## src/rtl/mem_port_arbiter.sv

```systemverilog
// Shares one OBI memory port between the core instruction and data masters.
// Requests are granted round-robin; responses return in order via a 1-bit owner FIFO.
module mem_port_arbiter #(
  parameter int MAX_OUTSTANDING = 2,
  localparam int CW = $clog2(MAX_OUTSTANDING + 1),
  localparam int PW = (MAX_OUTSTANDING > 1) ? $clog2(MAX_OUTSTANDING) : 1
) (
  input  logic          clk_i,
  input  logic          rst_i,
  input  logic          instr_req_i,
  input  logic [31:0]   instr_addr_i,
  output logic          instr_gnt_o,
  output logic          instr_rvalid_o,
  output logic [31:0]   instr_rdata_o,
  input  logic          data_req_i,
  input  logic [31:0]   data_addr_i,
  input  logic [3:0]    data_be_i,
  input  logic          data_we_i,
  input  logic [31:0]   data_wdata_i,
  output logic          data_gnt_o,
  output logic          data_rvalid_o,
  output logic [31:0]   data_rdata_o,
  output logic          mem_req_o,
  output logic [31:0]   mem_addr_o,
  output logic [3:0]    mem_be_o,
  output logic          mem_we_o,
  output logic [31:0]   mem_wdata_o,
  input  logic          mem_gnt_i,
  input  logic          mem_rvalid_i,
  input  logic [31:0]   mem_rdata_i,
  output logic          dbg_state_o,
  output logic [CW-1:0] dbg_cnt_o
);

  // Handshake: a transfer happens on a cycle where mem_req_o && mem_gnt_i;
  // once mem_req_o is raised it stays high (same master) until granted.
  typedef enum logic {IDLE, LOCKED} state_e;

  state_e                     state_q, state_d;
  logic                       own_q, own_d;
  logic                       last_q;
  logic [CW-1:0]              cnt_q;
  logic [PW-1:0]              wptr_q, rptr_q;
  logic [MAX_OUTSTANDING-1:0] fifo_q;

  logic has_req, chosen, pending, grant, pop, head;

  always_comb begin
    has_req = 1'b0;
    chosen  = 1'b0;
    state_d = state_q;
    own_d   = own_q;
    case (state_q)
      IDLE: begin
        has_req = instr_req_i | data_req_i;
        // On a tie the master that was not granted last wins.
        if (instr_req_i && data_req_i) chosen = ~last_q;
        else                           chosen = data_req_i;
      end
      LOCKED: begin
        has_req = 1'b1;
        chosen  = own_q;
      end
      default: ;
    endcase

    pending = has_req && (cnt_q < CW'(MAX_OUTSTANDING));
    grant   = pending && mem_gnt_i && !rst_i;

    case (state_q)
      IDLE: if (pending && !mem_gnt_i) begin
        state_d = LOCKED;
        own_d   = chosen;
      end
      LOCKED: if (grant) state_d = IDLE;
      default: state_d = IDLE;
    endcase
  end

  assign mem_req_o   = pending && !rst_i;
  assign mem_addr_o  = chosen ? data_addr_i  : instr_addr_i;
  assign mem_be_o    = chosen ? data_be_i    : 4'hF;
  assign mem_we_o    = chosen ? data_we_i    : 1'b0;
  assign mem_wdata_o = chosen ? data_wdata_i : 32'h0;

  assign instr_gnt_o = grant && !chosen;
  assign data_gnt_o  = grant &&  chosen;

  // Stray responses with nothing outstanding are dropped.
  assign pop            = mem_rvalid_i && (cnt_q != '0) && !rst_i;
  assign head           = fifo_q[rptr_q];
  assign instr_rvalid_o = pop && !head;
  assign data_rvalid_o  = pop &&  head;
  assign instr_rdata_o  = mem_rdata_i;
  assign data_rdata_o   = mem_rdata_i;

  assign dbg_state_o = (state_q == LOCKED);
  assign dbg_cnt_o   = cnt_q;

  function automatic logic [PW-1:0] ptr_inc(input logic [PW-1:0] p);
    return (p == PW'(MAX_OUTSTANDING - 1)) ? '0 : p + PW'(1);
  endfunction

  always_ff @(posedge clk_i or posedge rst_i) begin
    if (rst_i) begin
      state_q <= IDLE;
      own_q   <= 1'b0;
      last_q  <= 1'b0;
      cnt_q   <= '0;
      wptr_q  <= '0;
      rptr_q  <= '0;
      fifo_q  <= '0;
    end else begin
      state_q <= state_d;
      own_q   <= own_d;
      if (grant) begin
        last_q         <= chosen;
        fifo_q[wptr_q] <= chosen;
        wptr_q         <= ptr_inc(wptr_q);
      end
      if (pop) rptr_q <= ptr_inc(rptr_q);
      if (grant && !pop)      cnt_q <= cnt_q + CW'(1);
      else if (!grant && pop) cnt_q <= cnt_q - CW'(1);
    end
  end

endmodule

```

## config.mk

```make
export PLATFORM = ihp-sg13g2
export DESIGN_NAME = mem_port_arbiter
export DESIGN_NICKNAME = d
export VERILOG_FILES = /design/src/rtl/mem_port_arbiter.sv
export SDC_FILE = /design/constraint.sdc
export NUM_CORES = 1
export LEC_CHECK = 0
export BUFFER_PORTS_ARGS = -buffer_cell sg13g2_buf_4
export CAP_MARGIN = 20
export CORE_MARGIN = 30
export CORE_UTILIZATION = 32
export CTS_CLUSTER_DIAMETER = 200
export DETAILED_ROUTE_END_ITERATION = 7
export PLACE_DENSITY_LB_ADDON = 0.25
export SYNTH_ARGS = -nofsm -noshare
export SYNTH_HDL_FRONTEND = slang
export SYNTH_SLANG_ARGS = --single-unit
export TNS_END_PERCENT = 100
```

## constraint.sdc

```tcl
create_clock -name clk_i -period 2.4 [get_ports clk_i]
set_input_delay 0.48 -clock clk_i [delete_from_list [all_inputs] [get_ports clk_i]]
set_output_delay 0.48 -clock clk_i [all_outputs]
set_load 0.01 [all_outputs]
```

Yosys cells after proc, flatten, opt, wreduce, memory -nomap -nowiden --
Index checks and enable logic that the tools add are counted.
Word-level totals: register bits after elaboration 9, input port bits 139, logic and storage cells 61
Cells by class: $add $sub $neg 4, magnitude comparators 4, mux-type cells 19, bitwise gates (word level) 3, reductions and logical operators 24
Operator list (count):
- 32-bit 2-to-1 mux | 2
- 1-bit logical AND | 15
- 1-bit 2-to-1 mux | 9
- 1-bit zero test | 6
- 1-bit case mux with 2 select lines | 3
- 1-bit by 2-bit < comparator with 1-bit output, second input constant | 2
- 2-bit 2-to-1 mux | 2
- 4-bit 2-to-1 mux | 1
- 2-bit nonzero test | 2
- 1-bit adder, second input constant | 2
- 2-bit by 1-bit adder with 2-bit output, second input constant | 1
- 2-bit bitwise mux | 1
- 2-bit < comparator, second input constant | 1
- 1-bit NOT | 2
- 2-bit AND reduction | 1
- 2-bit by 1-bit subtractor with 2-bit output, second input constant | 1
- 1-bit demux with 1-bit select | 1
- 1-bit >= comparator, second input constant | 1
- 1-bit OR | 1

Longest topological paths before layout --
Gate-level depths: netlist of the first run.
depth in word-level cells 9, mapped depth 6, mapped depth without buffers 4

Worst setup path after synthesis of the first run --
Ideal clock, no wire load.
path type input to output, start input data_req_i, end output mem_addr_o[13], arrival 1.029 ns, required time 1.920 ns, setup slack 0.891 ns, stages 6, path buffers 2, cells stage by stage inv_1 > a21oi_2 > mux2_2 > buf_8 > buf_8 > mux2_1
On the way: cells in the longest elaborated chain, start to end 4
Ends and longest elaborated chain:
- start: declaration | RTL line 15 | input logic data_req_i,
- 1-bit logical AND | RTL line 57 | if (instr_req_i && data_req_i) chosen = ~last_q;
- 1-bit 2-to-1 mux * | RTL line 57
- 1-bit case mux with 2 select lines * | RTL line 53 | case (state_q)
- 32-bit 2-to-1 mux * | RTL line 81 | assign mem_addr_o = chosen ? data_addr_i : instr_addr_i;
- end: declaration | RTL line 24 | output logic [31:0] mem_addr_o,
Every way passes the cells marked *; elsewhere a longest branch is shown, timed or not.

Worst setup path in the final report of the first run --
start input data_req_i, end output mem_addr_o[12]
Same word-level chain as after synthesis.

==> flow_metrics.tcl, run 1 <==
set metrics [dict create \
    status "finished, final reports clean" \
    fin_crit_sh 0.802 \
    synth_cell_types 25 \
    die-area_sq_um 21500 \
    post-route-min-period_ns 1.92 \
    synth_xor_area_frac 0.0121 \
    core_sq_um 7150 \
    gp_congestion 0.605 \
    syn_inst 192 \
    area_delta_synth_final_pct 92.4 \
    synth_compound_area_frac 0.0332 \
    cts_tree "built" \
    startpoint_type "primary input" \
    grt_pass1_vias 1676 \
    crit_type "in2out" \
    min_path_type "reg2reg" \
    cp_max_fo 8 \
    layout_common_cells "186 x buf_4, 37 x mux2_1, 35 x and2_1" \
    route.vias.total 1585 \
    maxCapViolations 0 \
    num_antenna_cells 0 \
    nets 461 \
    holdCritStartpoint "rptr_q$_DFFE_PP0P_" \
    root_buffer "buf_4" \
    dr.pass1.iters 4 \
    synthMuxAreaShare 0.288 \
    end_kind "output port" \
    powerDensity_nw_per_um2 372 \
    syn_nets 331 \
    drt-total-wl_um 12300 \
    drv_fanout 0 \
    regToRegStartpoint "dbg_state_o$_DFF_PP0_" \
    antenna_left 0 \
    synth_comb_area_leader "multiplexers" \
    fmax_ghz 0.520 \
    syn_area_sq_um 2400 \
    p_sw_frac 0.344 \
    fillCellCount 365 \
    syn_avg_cell_area_sq_um 12.5 \
    htreeDepth 1 \
    finalClockSkew_ns 0.000763 \
    wl_per_cell_um 38.3 \
    cts_resized 0 \
    antenna_found_initial 0 \
    synth_warnings 1 \
    mostFrequentLayoutCell "buf_4" \
    cts.sinks 9 \
    tightest_slew_ns 0.271 \
    path_clk_slew_ns 0.04 \
    worstPathRequired_ns 1.92 \
    dp.cells 317 \
    grt_max_degree 9 \
    internal_power_mw 1.13 \
    dpl.hpwl_um 11700 \
    drtIter0Drc 62 \
    cts_buffer_depth 2 \
    seq_power_share 0.205 \
    cp-startpoint "data_req_i" \
    cts_buffers 3 \
    tns_ns 0 \
    p_leak_nw 212 \
    drive_above_1_share 0.601 \
    vias_per_cell 4.94 \
    switching_power_mw 0.591 \
    die_y_um 147 \
    port-buffer-count 183 \
    setup_viol 0 \
    ios 280 \
    overflow 0 \
    grt_usage 0.0734 \
    tapCellCount 0 \
    synth-simple-area-share 0.219 \
    max-slew-margin-rel 0.892 \
    insertion_delay_ns 0.17 \
    cts_hold_buf 0 \
    synth_seq_area_share 0.184 \
    rows 22 \
    p_clk_frac 0.047 \
    post-route-drc-count 0 \
    vdd_ir_drop_max_uv 2880 \
    hold_violations 0 \
    cts_setup_buffers 0 \
    worstPathArrival_ns 1.44 \
    drv_slew 0 \
    grt_setup_unrepaired "no" \
    synth_seq_cells 9 \
    combPwrFrac 0.748 \
    initial_core_util 0.336 \
    layout.cells.non_filler 321 \
    grt_pass1_wl_um 16100 \
    dieWidth_um 147 \
]
-- metal layers --
metal	vias up	wire length [um]	global-route usage
Metal5	-	0	0
Metal4	0	333	0.00961
Metal3	44	4620	0.0993
Metal2	717	7350	0.197
Metal1	824	-	-
-- final timing paths --
| path | endpoint | slack, ns | cells after the start |
|---|---|---|---|
| max | mem_addr_o[12] | 0.48 | 8 |
| min | rptr_q$_DFFE_PP0P_ | 0.29 | 1 |
| max reg2reg | fifo_q[1]$_DFFE_PP0P_ | 1.27 | 6 |
| min reg2reg | rptr_q$_DFFE_PP0P_ | 0.29 | 1 |
| max in group asynchronous | last_q$_DFFE_PP0P_ | 1.56 | 3 |
| min in group asynchronous | dbg_state_o$_DFF_PP0_ | 0.56 | 2 |
-- sequential cells by signal, indices dropped and copies added, names as in the netlist --
signal and count:
wptr_q 1, last_q 1, rptr_q 1, fifo_q 2, own_q 1, dbg_state_o 1
dbg_cnt_o 2
-- power by group through the flow --
stage,clock network (mW),registers (mW),logic [mW]
detailed placement,0,0.353,1.30
global placement,0,0.352,1.29
CTS,0.0827,0.351,1.31
finish,0.0810,0.351,1.29
global route,0.0883,0.359,1.37
floorplan,0,0.345,0.688
-- stage by stage --
step | instance area [sq um] | setup WS (ns) | hold slack (ns) | power (mW) | util
6_report | 4620 | 0.475 | 0.294 | 1.72 | 0.646
3_3_place_gp | 4570 | 0.499 | 0.274 | 1.64 | 0.639
4_1_cts | 4620 | 0.468 | 0.294 | 1.74 | 0.646
2_1_floorplan | 2400 | 0.891 | 0.264 | 1.03 | -
5_1_grt | 4620 | 0.408 | 0.307 | 1.82 | 0.646
3_5_place_dp | 4570 | 0.470 | 0.279 | 1.66 | 0.639
-- synthesized netlist by cell type --
cell type / n / area, sq um
nor3_1: 3 / 27.2
and2_1: 35 / 318
a221oi_1: 1 / 14.5
inv_1: 6 / 32.7
mux2_1: 37 / 671
o21ai_1: 2 / 18.1
buf_1: 64 / 464
dfrbpq_1: 9 / 441
buf_2: 3 / 27.2
xor2_1: 1 / 14.5
nor3_2: 1 / 16.3
mux2_2: 1 / 20.0
nor2_2: 1 / 10.9
inv_2: 1 / 7.26
a22oi_1: 3 / 32.5
nand2_1: 3 / 21.8
xnor2_1: 1 / 14.5
nor2_1: 6 / 43.5
nand3b_1: 1 / 12.7
nor4_2: 1 / 21.8
nand2b_1: 5 / 45.4
buf_4: 2 / 29.0
buf_8: 3 / 70.8
nor2b_1: 1 / 9.07
a21oi_2: 1 / 14.5
-- worst max-delay path: stages --
cell     delay [ns]
buf_4          0.07
inv_1          0.04
a21oi_2        0.06
mux2_2         0.16
buf_2          0.14
buf_1          0.20
mux2_1         0.21
buf_4          0.09
-- layout make-up --
type	instances	area (sq um)	share of cell area
Clock inverter	1	5.44	0.00118
Sequential cell	9	441	0.0955
Multi-Input combinational cell	104	1330	0.287
Timing Repair Buffer	197	2760	0.598
Inverter	7	39.9	0.00865
Clock buffer	3	43.5	0.00943
-- cells by family (layout without fill, tap and decap cells) --
| logic type | after synthesis | count (layout) |
|---|---|---|
| XOR/XNOR | 2 | 2 |
| AND/OR/NAND/NOR | 57 | 57 |
| AO/OA/AOI/OAI | 7 | 7 |
| multiplexers | 38 | 38 |
| flip-flops | 9 | 9 |
| buffers and inverters | 79 | 208 |
Note: power is estimated with default switching activity, not from simulation.
==> run 2, diff against run 1 <==
--- a/config.mk
+++ b/config.mk
@@ -8,7 +8,7 @@
 export BUFFER_PORTS_ARGS = -buffer_cell sg13g2_buf_4
 export CAP_MARGIN = 20
 export CORE_MARGIN = 30
-export CORE_UTILIZATION = 32
+export CORE_UTILIZATION = 29
 export CTS_CLUSTER_DIAMETER = 200
 export DETAILED_ROUTE_END_ITERATION = 7
 export PLACE_DENSITY_LB_ADDON = 0.25
==> constraint.sdc (replaced) <==
create_clock -name clk_i -period 1.9 [get_ports clk_i]
set_input_delay 0.38 -clock clk_i [delete_from_list [all_inputs] [get_ports clk_i]]
set_output_delay 0.38 -clock clk_i [all_outputs]
set_load 0.01 [all_outputs]
==> flow_metrics.tcl, run 2 (synthesized netlist as in run 1, its figures left out) <==
set metrics [dict create \
    vias_per_cell 4.85 \
    insertion_delay_ns 0.16 \
    preCtsSetupSlack_ns 0.231 \
    place_area_sq_um 4600 \
    setup_slack_ns 0.243 \
    min_path_type "reg2reg" \
    drv_slew 0 \
    cts_tree "built" \
    mostFrequentLayoutCell "buf_4" \
    cp_max_fo 8 \
    post-route-min-period_ns 1.66 \
    cts.sinks 9 \
    cts_buffer_depth 2 \
    drv_fanout 0 \
    post-route-drc-count 0 \
    dieWidth_um 151 \
    dr.pass1.iters 4 \
    fmax_ghz 0.603 \
    grt_pass1_vias 1690 \
    hold_ws_ns 0.288 \
    route.vias.total 1567 \
    core_sq_um 7850 \
    worstPathArrival_ns 1.28 \
    vdd_ir_drop_max_uv 4780 \
    layout_common_cells "186 x buf_4, 37 x mux2_1, 35 x and2_1" \
    tightest_slew_ns 0.329 \
    crit_type "in2out" \
    drt-total-wl_um 12300 \
    powerDensity_nw_per_um2 471 \
    status "finished, final reports clean" \
    gp_congestion 0.608 \
    tapCellCount 0 \
    port-buffer-count 183 \
    drive_above_1_share 0.604 \
    num_antenna_cells 0 \
    grt_usage 0.0693 \
    rows 23 \
    drtIter0Drc 59 \
    setup_viol 0 \
    antenna_found_initial 0 \
    nets 463 \
    ios 280 \
    end_kind "output port" \
    tns_ns 0 \
    grt_max_degree 9 \
    startpoint_type "primary input" \
    initial_core_util 0.306 \
    overflow 0 \
    wl_per_cell_um 38.2 \
    htreeDepth 1 \
    p_leak_nw 250 \
    fin_crit_sh 0.872 \
    worstPathRequired_ns 1.52 \
    dpl.hpwl_um 11700 \
    root_buffer "buf_4" \
    hold_violations 0 \
    die-area_sq_um 22800 \
    cts_buffers 3 \
    dp.cells 319 \
    fin_area_sq_um 4650 \
    area_delta_synth_final_pct 93.8 \
    grt_setup_unrepaired "no" \
    finalClockSkew_ns 0.000890 \
    grt_pass1_wl_um 15900 \
    max-slew-margin-rel 0.869 \
    cts_hold_buf 0 \
    cts_setup_buffers 0 \
    path_clk_slew_ns 0.04 \
    layout.cells.non_filler 323 \
    cts_resized 0 \
    die_y_um 151 \
    maxCapViolations 0 \
    antenna_left 0 \
]
[run 2: layout make-up]
| cell class | instances | area [sq um] |
|---|---|---|
| Clock inverter | 1 | 5.44 |
| Multi-Input combinational cell | 104 | 1330 |
| Inverter | 7 | 39.9 |
| Clock buffer | 3 | 43.5 |
| Timing Repair Buffer | 199 | 2790 |
| Sequential cell | 9 | 441 |
| Fill cell | 443 | 3200 |
[run 2: power by group]
part / switching (mW) / internal (mW) / total (mW)
logic: 0.643 / 1.00 / 1.65
registers: 0.0604 / 0.384 / 0.445
clock network: 0.0395 / 0.0593 / 0.0990
[run 2: worst max-delay path: stages]
cell and delay [ns]:
buf_4 0.07, inv_1 0.04, a21oi_2 0.07, mux2_2 0.17, buf_1 0.20, buf_1 0.15, and2_1 0.11, buf_4 0.09
[run 2: metal layers]
layer,global-route usage,wire [um],vias to the layer above
Metal2,0.192,7350,700
Metal4,0.00614,223,0
Metal5,0,0,-
Metal3,0.0917,4760,41
Metal1,-,-,826
[run 2: through the flow]
step | util | power, mW
after CTS | 0.593 | 2.23
final | 0.593 | 2.19
after detailed placement | 0.586 | 2.12
after global routing | 0.593 | 2.32
after floorplan | - | 1.31
after global placement | 0.586 | 2.11
[run 2: path summary, 6_finish.rpt]
| path | from | to | slack [ns] | depth (start not counted) |
|---|---|---|---|---|
| max | data_req_i | mem_wdata_o[10] | 0.24 | 8 |
| max in group asynchronous | rst_i | last_q$_DFFE_PP0P_ | 1.17 | 3 |
| min | rptr_q$_DFFE_PP0P_ | rptr_q$_DFFE_PP0P_ | 0.29 | 1 |
| min reg2reg | rptr_q$_DFFE_PP0P_ | rptr_q$_DFFE_PP0P_ | 0.29 | 1 |
| min in group asynchronous | rst_i | own_q$_DFFE_PP0P_ | 0.47 | 2 |
| max reg2reg | dbg_state_o$_DFF_PP0_ | dbg_cnt_o[0]$_DFFE_PP0P_ | 0.90 | 5 |
==> run 3, diff against run 2 <==
==> constraint.sdc (replaced) <==
create_clock -name clk_i -period 1.9 [get_ports clk_i]
set_input_delay 0.38 -clock clk_i [delete_from_list [all_inputs] [get_ports clk_i]]
set_output_delay 0.38 -clock clk_i [all_outputs]
set_load 0.005 [all_outputs]
==> flow_metrics.tcl, run 3 (synthesized netlist as in run 1, its figures left out) <==
set metrics [dict create \
    status "finished, final reports clean" \
    fin_util 0.594 \
    drt-total-wl_um 12400 \
    end_kind "output port" \
    drv_fanout 0 \
    fmax_ghz 0.605 \
    p_leak_nw 252 \
    grt_pass1_vias 1735 \
    mostFrequentLayoutCell "buf_4" \
    overflow 0 \
    dpl.hpwl_um 11700 \
    crit_type "in2out" \
    fillCellCount 439 \
    htreeDepth 1 \
    startpoint_type "primary input" \
    ios 280 \
    die_y_um 151 \
    tapCellCount 0 \
    cts_tree "built" \
    cts.sinks 9 \
    initial_core_util 0.306 \
    grt_max_degree 9 \
    antenna_left 0 \
    fin_crit_sh 0.871 \
    rows 23 \
    wl_per_cell_um 38.4 \
    seq_area_sq_um 441 \
    core_sq_um 7850 \
    cts_buffer_depth 2 \
    drtIter0Drc 93 \
    post-route-min-period_ns 1.65 \
    post-route-drc-count 0 \
    multiInputGateArea_sq_um 1330 \
    area_delta_synth_final_pct 94.3 \
    maxCapViolations 0 \
    cts_resized 0 \
    min_path_type "reg2reg" \
    max-slew-margin-rel 0.868 \
    nets 462 \
    cp_max_fo 8 \
    port-buffer-count 183 \
    cts_setup_buffers 0 \
    layout_common_cells "186 x buf_4, 37 x mux2_1, 35 x and2_1" \
    route.metal4.wl_um 327 \
    finalClockSkew_ns 0.000292 \
    setup_viol 0 \
    dieWidth_um 151 \
    drv_slew 0 \
    powerDensity_nw_per_um2 455 \
    grt_usage 0.0701 \
    route.vias.total 1608 \
    grt_pass1_wl_um 16000 \
    dr.max_layer_used "Metal4" \
    insertion_delay_ns 0.17 \
    cts_buffers 3 \
    die-area_sq_um 22800 \
    path_clk_slew_ns 0.04 \
    gp_congestion 0.604 \
    wl_metal2_um 7260 \
    wl_metal3_um 4760 \
    root_buffer "buf_4" \
    tns_ns 0 \
    worstPathRequired_ns 1.52 \
    tightest_slew_ns 0.330 \
    hold_violations 0 \
    cts_hold_buf 0 \
    drive_above_1_share 0.612 \
    vias_per_cell 4.99 \
    worstPathArrival_ns 1.27 \
    vdd_ir_drop_max_uv 8270 \
    num_antenna_cells 0 \
    antenna_found_initial 0 \
    grt_setup_unrepaired "no" \
    dr.pass1.iters 4 \
]
run 3: cell types whose count changed in the layout (fill, tap and decap cells not counted):
cell	before	now
buf_1	13	10
buf_2	2	3
buf_8	1	2
run 3: worst paths after layout:
| path | from | endpoint | slack (ns) | cells past startpoint |
|---|---|---|---|---|
| worst max-delay path | data_req_i | mem_addr_o[10] | 0.25 | 8 |
| worst min-delay path | rptr_q$_DFFE_PP0P_ | rptr_q$_DFFE_PP0P_ | 0.28 | 1 |
| worst max register to register | dbg_cnt_o[1]$_DFFE_PP0P_ | fifo_q[0]$_DFFE_PP0P_ | 0.91 | 4 |
| worst min register to register | rptr_q$_DFFE_PP0P_ | rptr_q$_DFFE_PP0P_ | 0.28 | 1 |
| max in group asynchronous | rst_i | fifo_q[0]$_DFFE_PP0P_ | 1.18 | 3 |
| min in group asynchronous | rst_i | dbg_cnt_o[1]$_DFFE_PP0P_ | 0.52 | 2 |
run 3: routing by layer:
| layer | GRT usage | vias to the layer above |
|---|---|---|
| Metal5 | 0 | - |
| Metal1 | - | 823 |
| Metal3 | 0.0948 | 47 |
| Metal2 | 0.192 | 738 |
| Metal4 | 0.00614 | 0 |
run 3: critical path, cell delays in order:
cell,delay (ns)
buf_4,0.07
inv_1,0.04
a21oi_2,0.07
mux2_2,0.17
buf_2,0.15
buf_1,0.14
mux2_1,0.18
buf_4,0.08
run 3: report_power, final:
part,switching [mW],internal (mW)
sequential,0.0581,0.384
combinational,0.554,1.02
clock,0.0433,0.0594
total,0.655,1.47
run 3: area by class of cell:
type,instances,share of cell area
timing repair buffer,198,0.602
multi-input combinational,104,0.285
sequential,9,0.0946
clock buffer,3,0.00935
inverter,7,0.00857
clock inverter,1,0.00117
run 3: per-stage QoR:
| stage | cells | power [mW] | hold slack [ns] | area, sq um | setup slack [ns] |
|---|---|---|---|---|---|
| after global placement | 318 | 2.04 | 0.276 | 4610 | 0.275 |
| final | 322 | 2.12 | 0.285 | 4660 | 0.246 |
| after floorplan | 192 | 1.20 | 0.264 | 2400 | 0.606 |
| after CTS | 322 | 2.16 | 0.287 | 4660 | 0.233 |
| after global routing | 322 | 2.26 | 0.299 | 4660 | 0.165 |
| after detailed placement | 318 | 2.05 | 0.276 | 4610 | 0.240 |
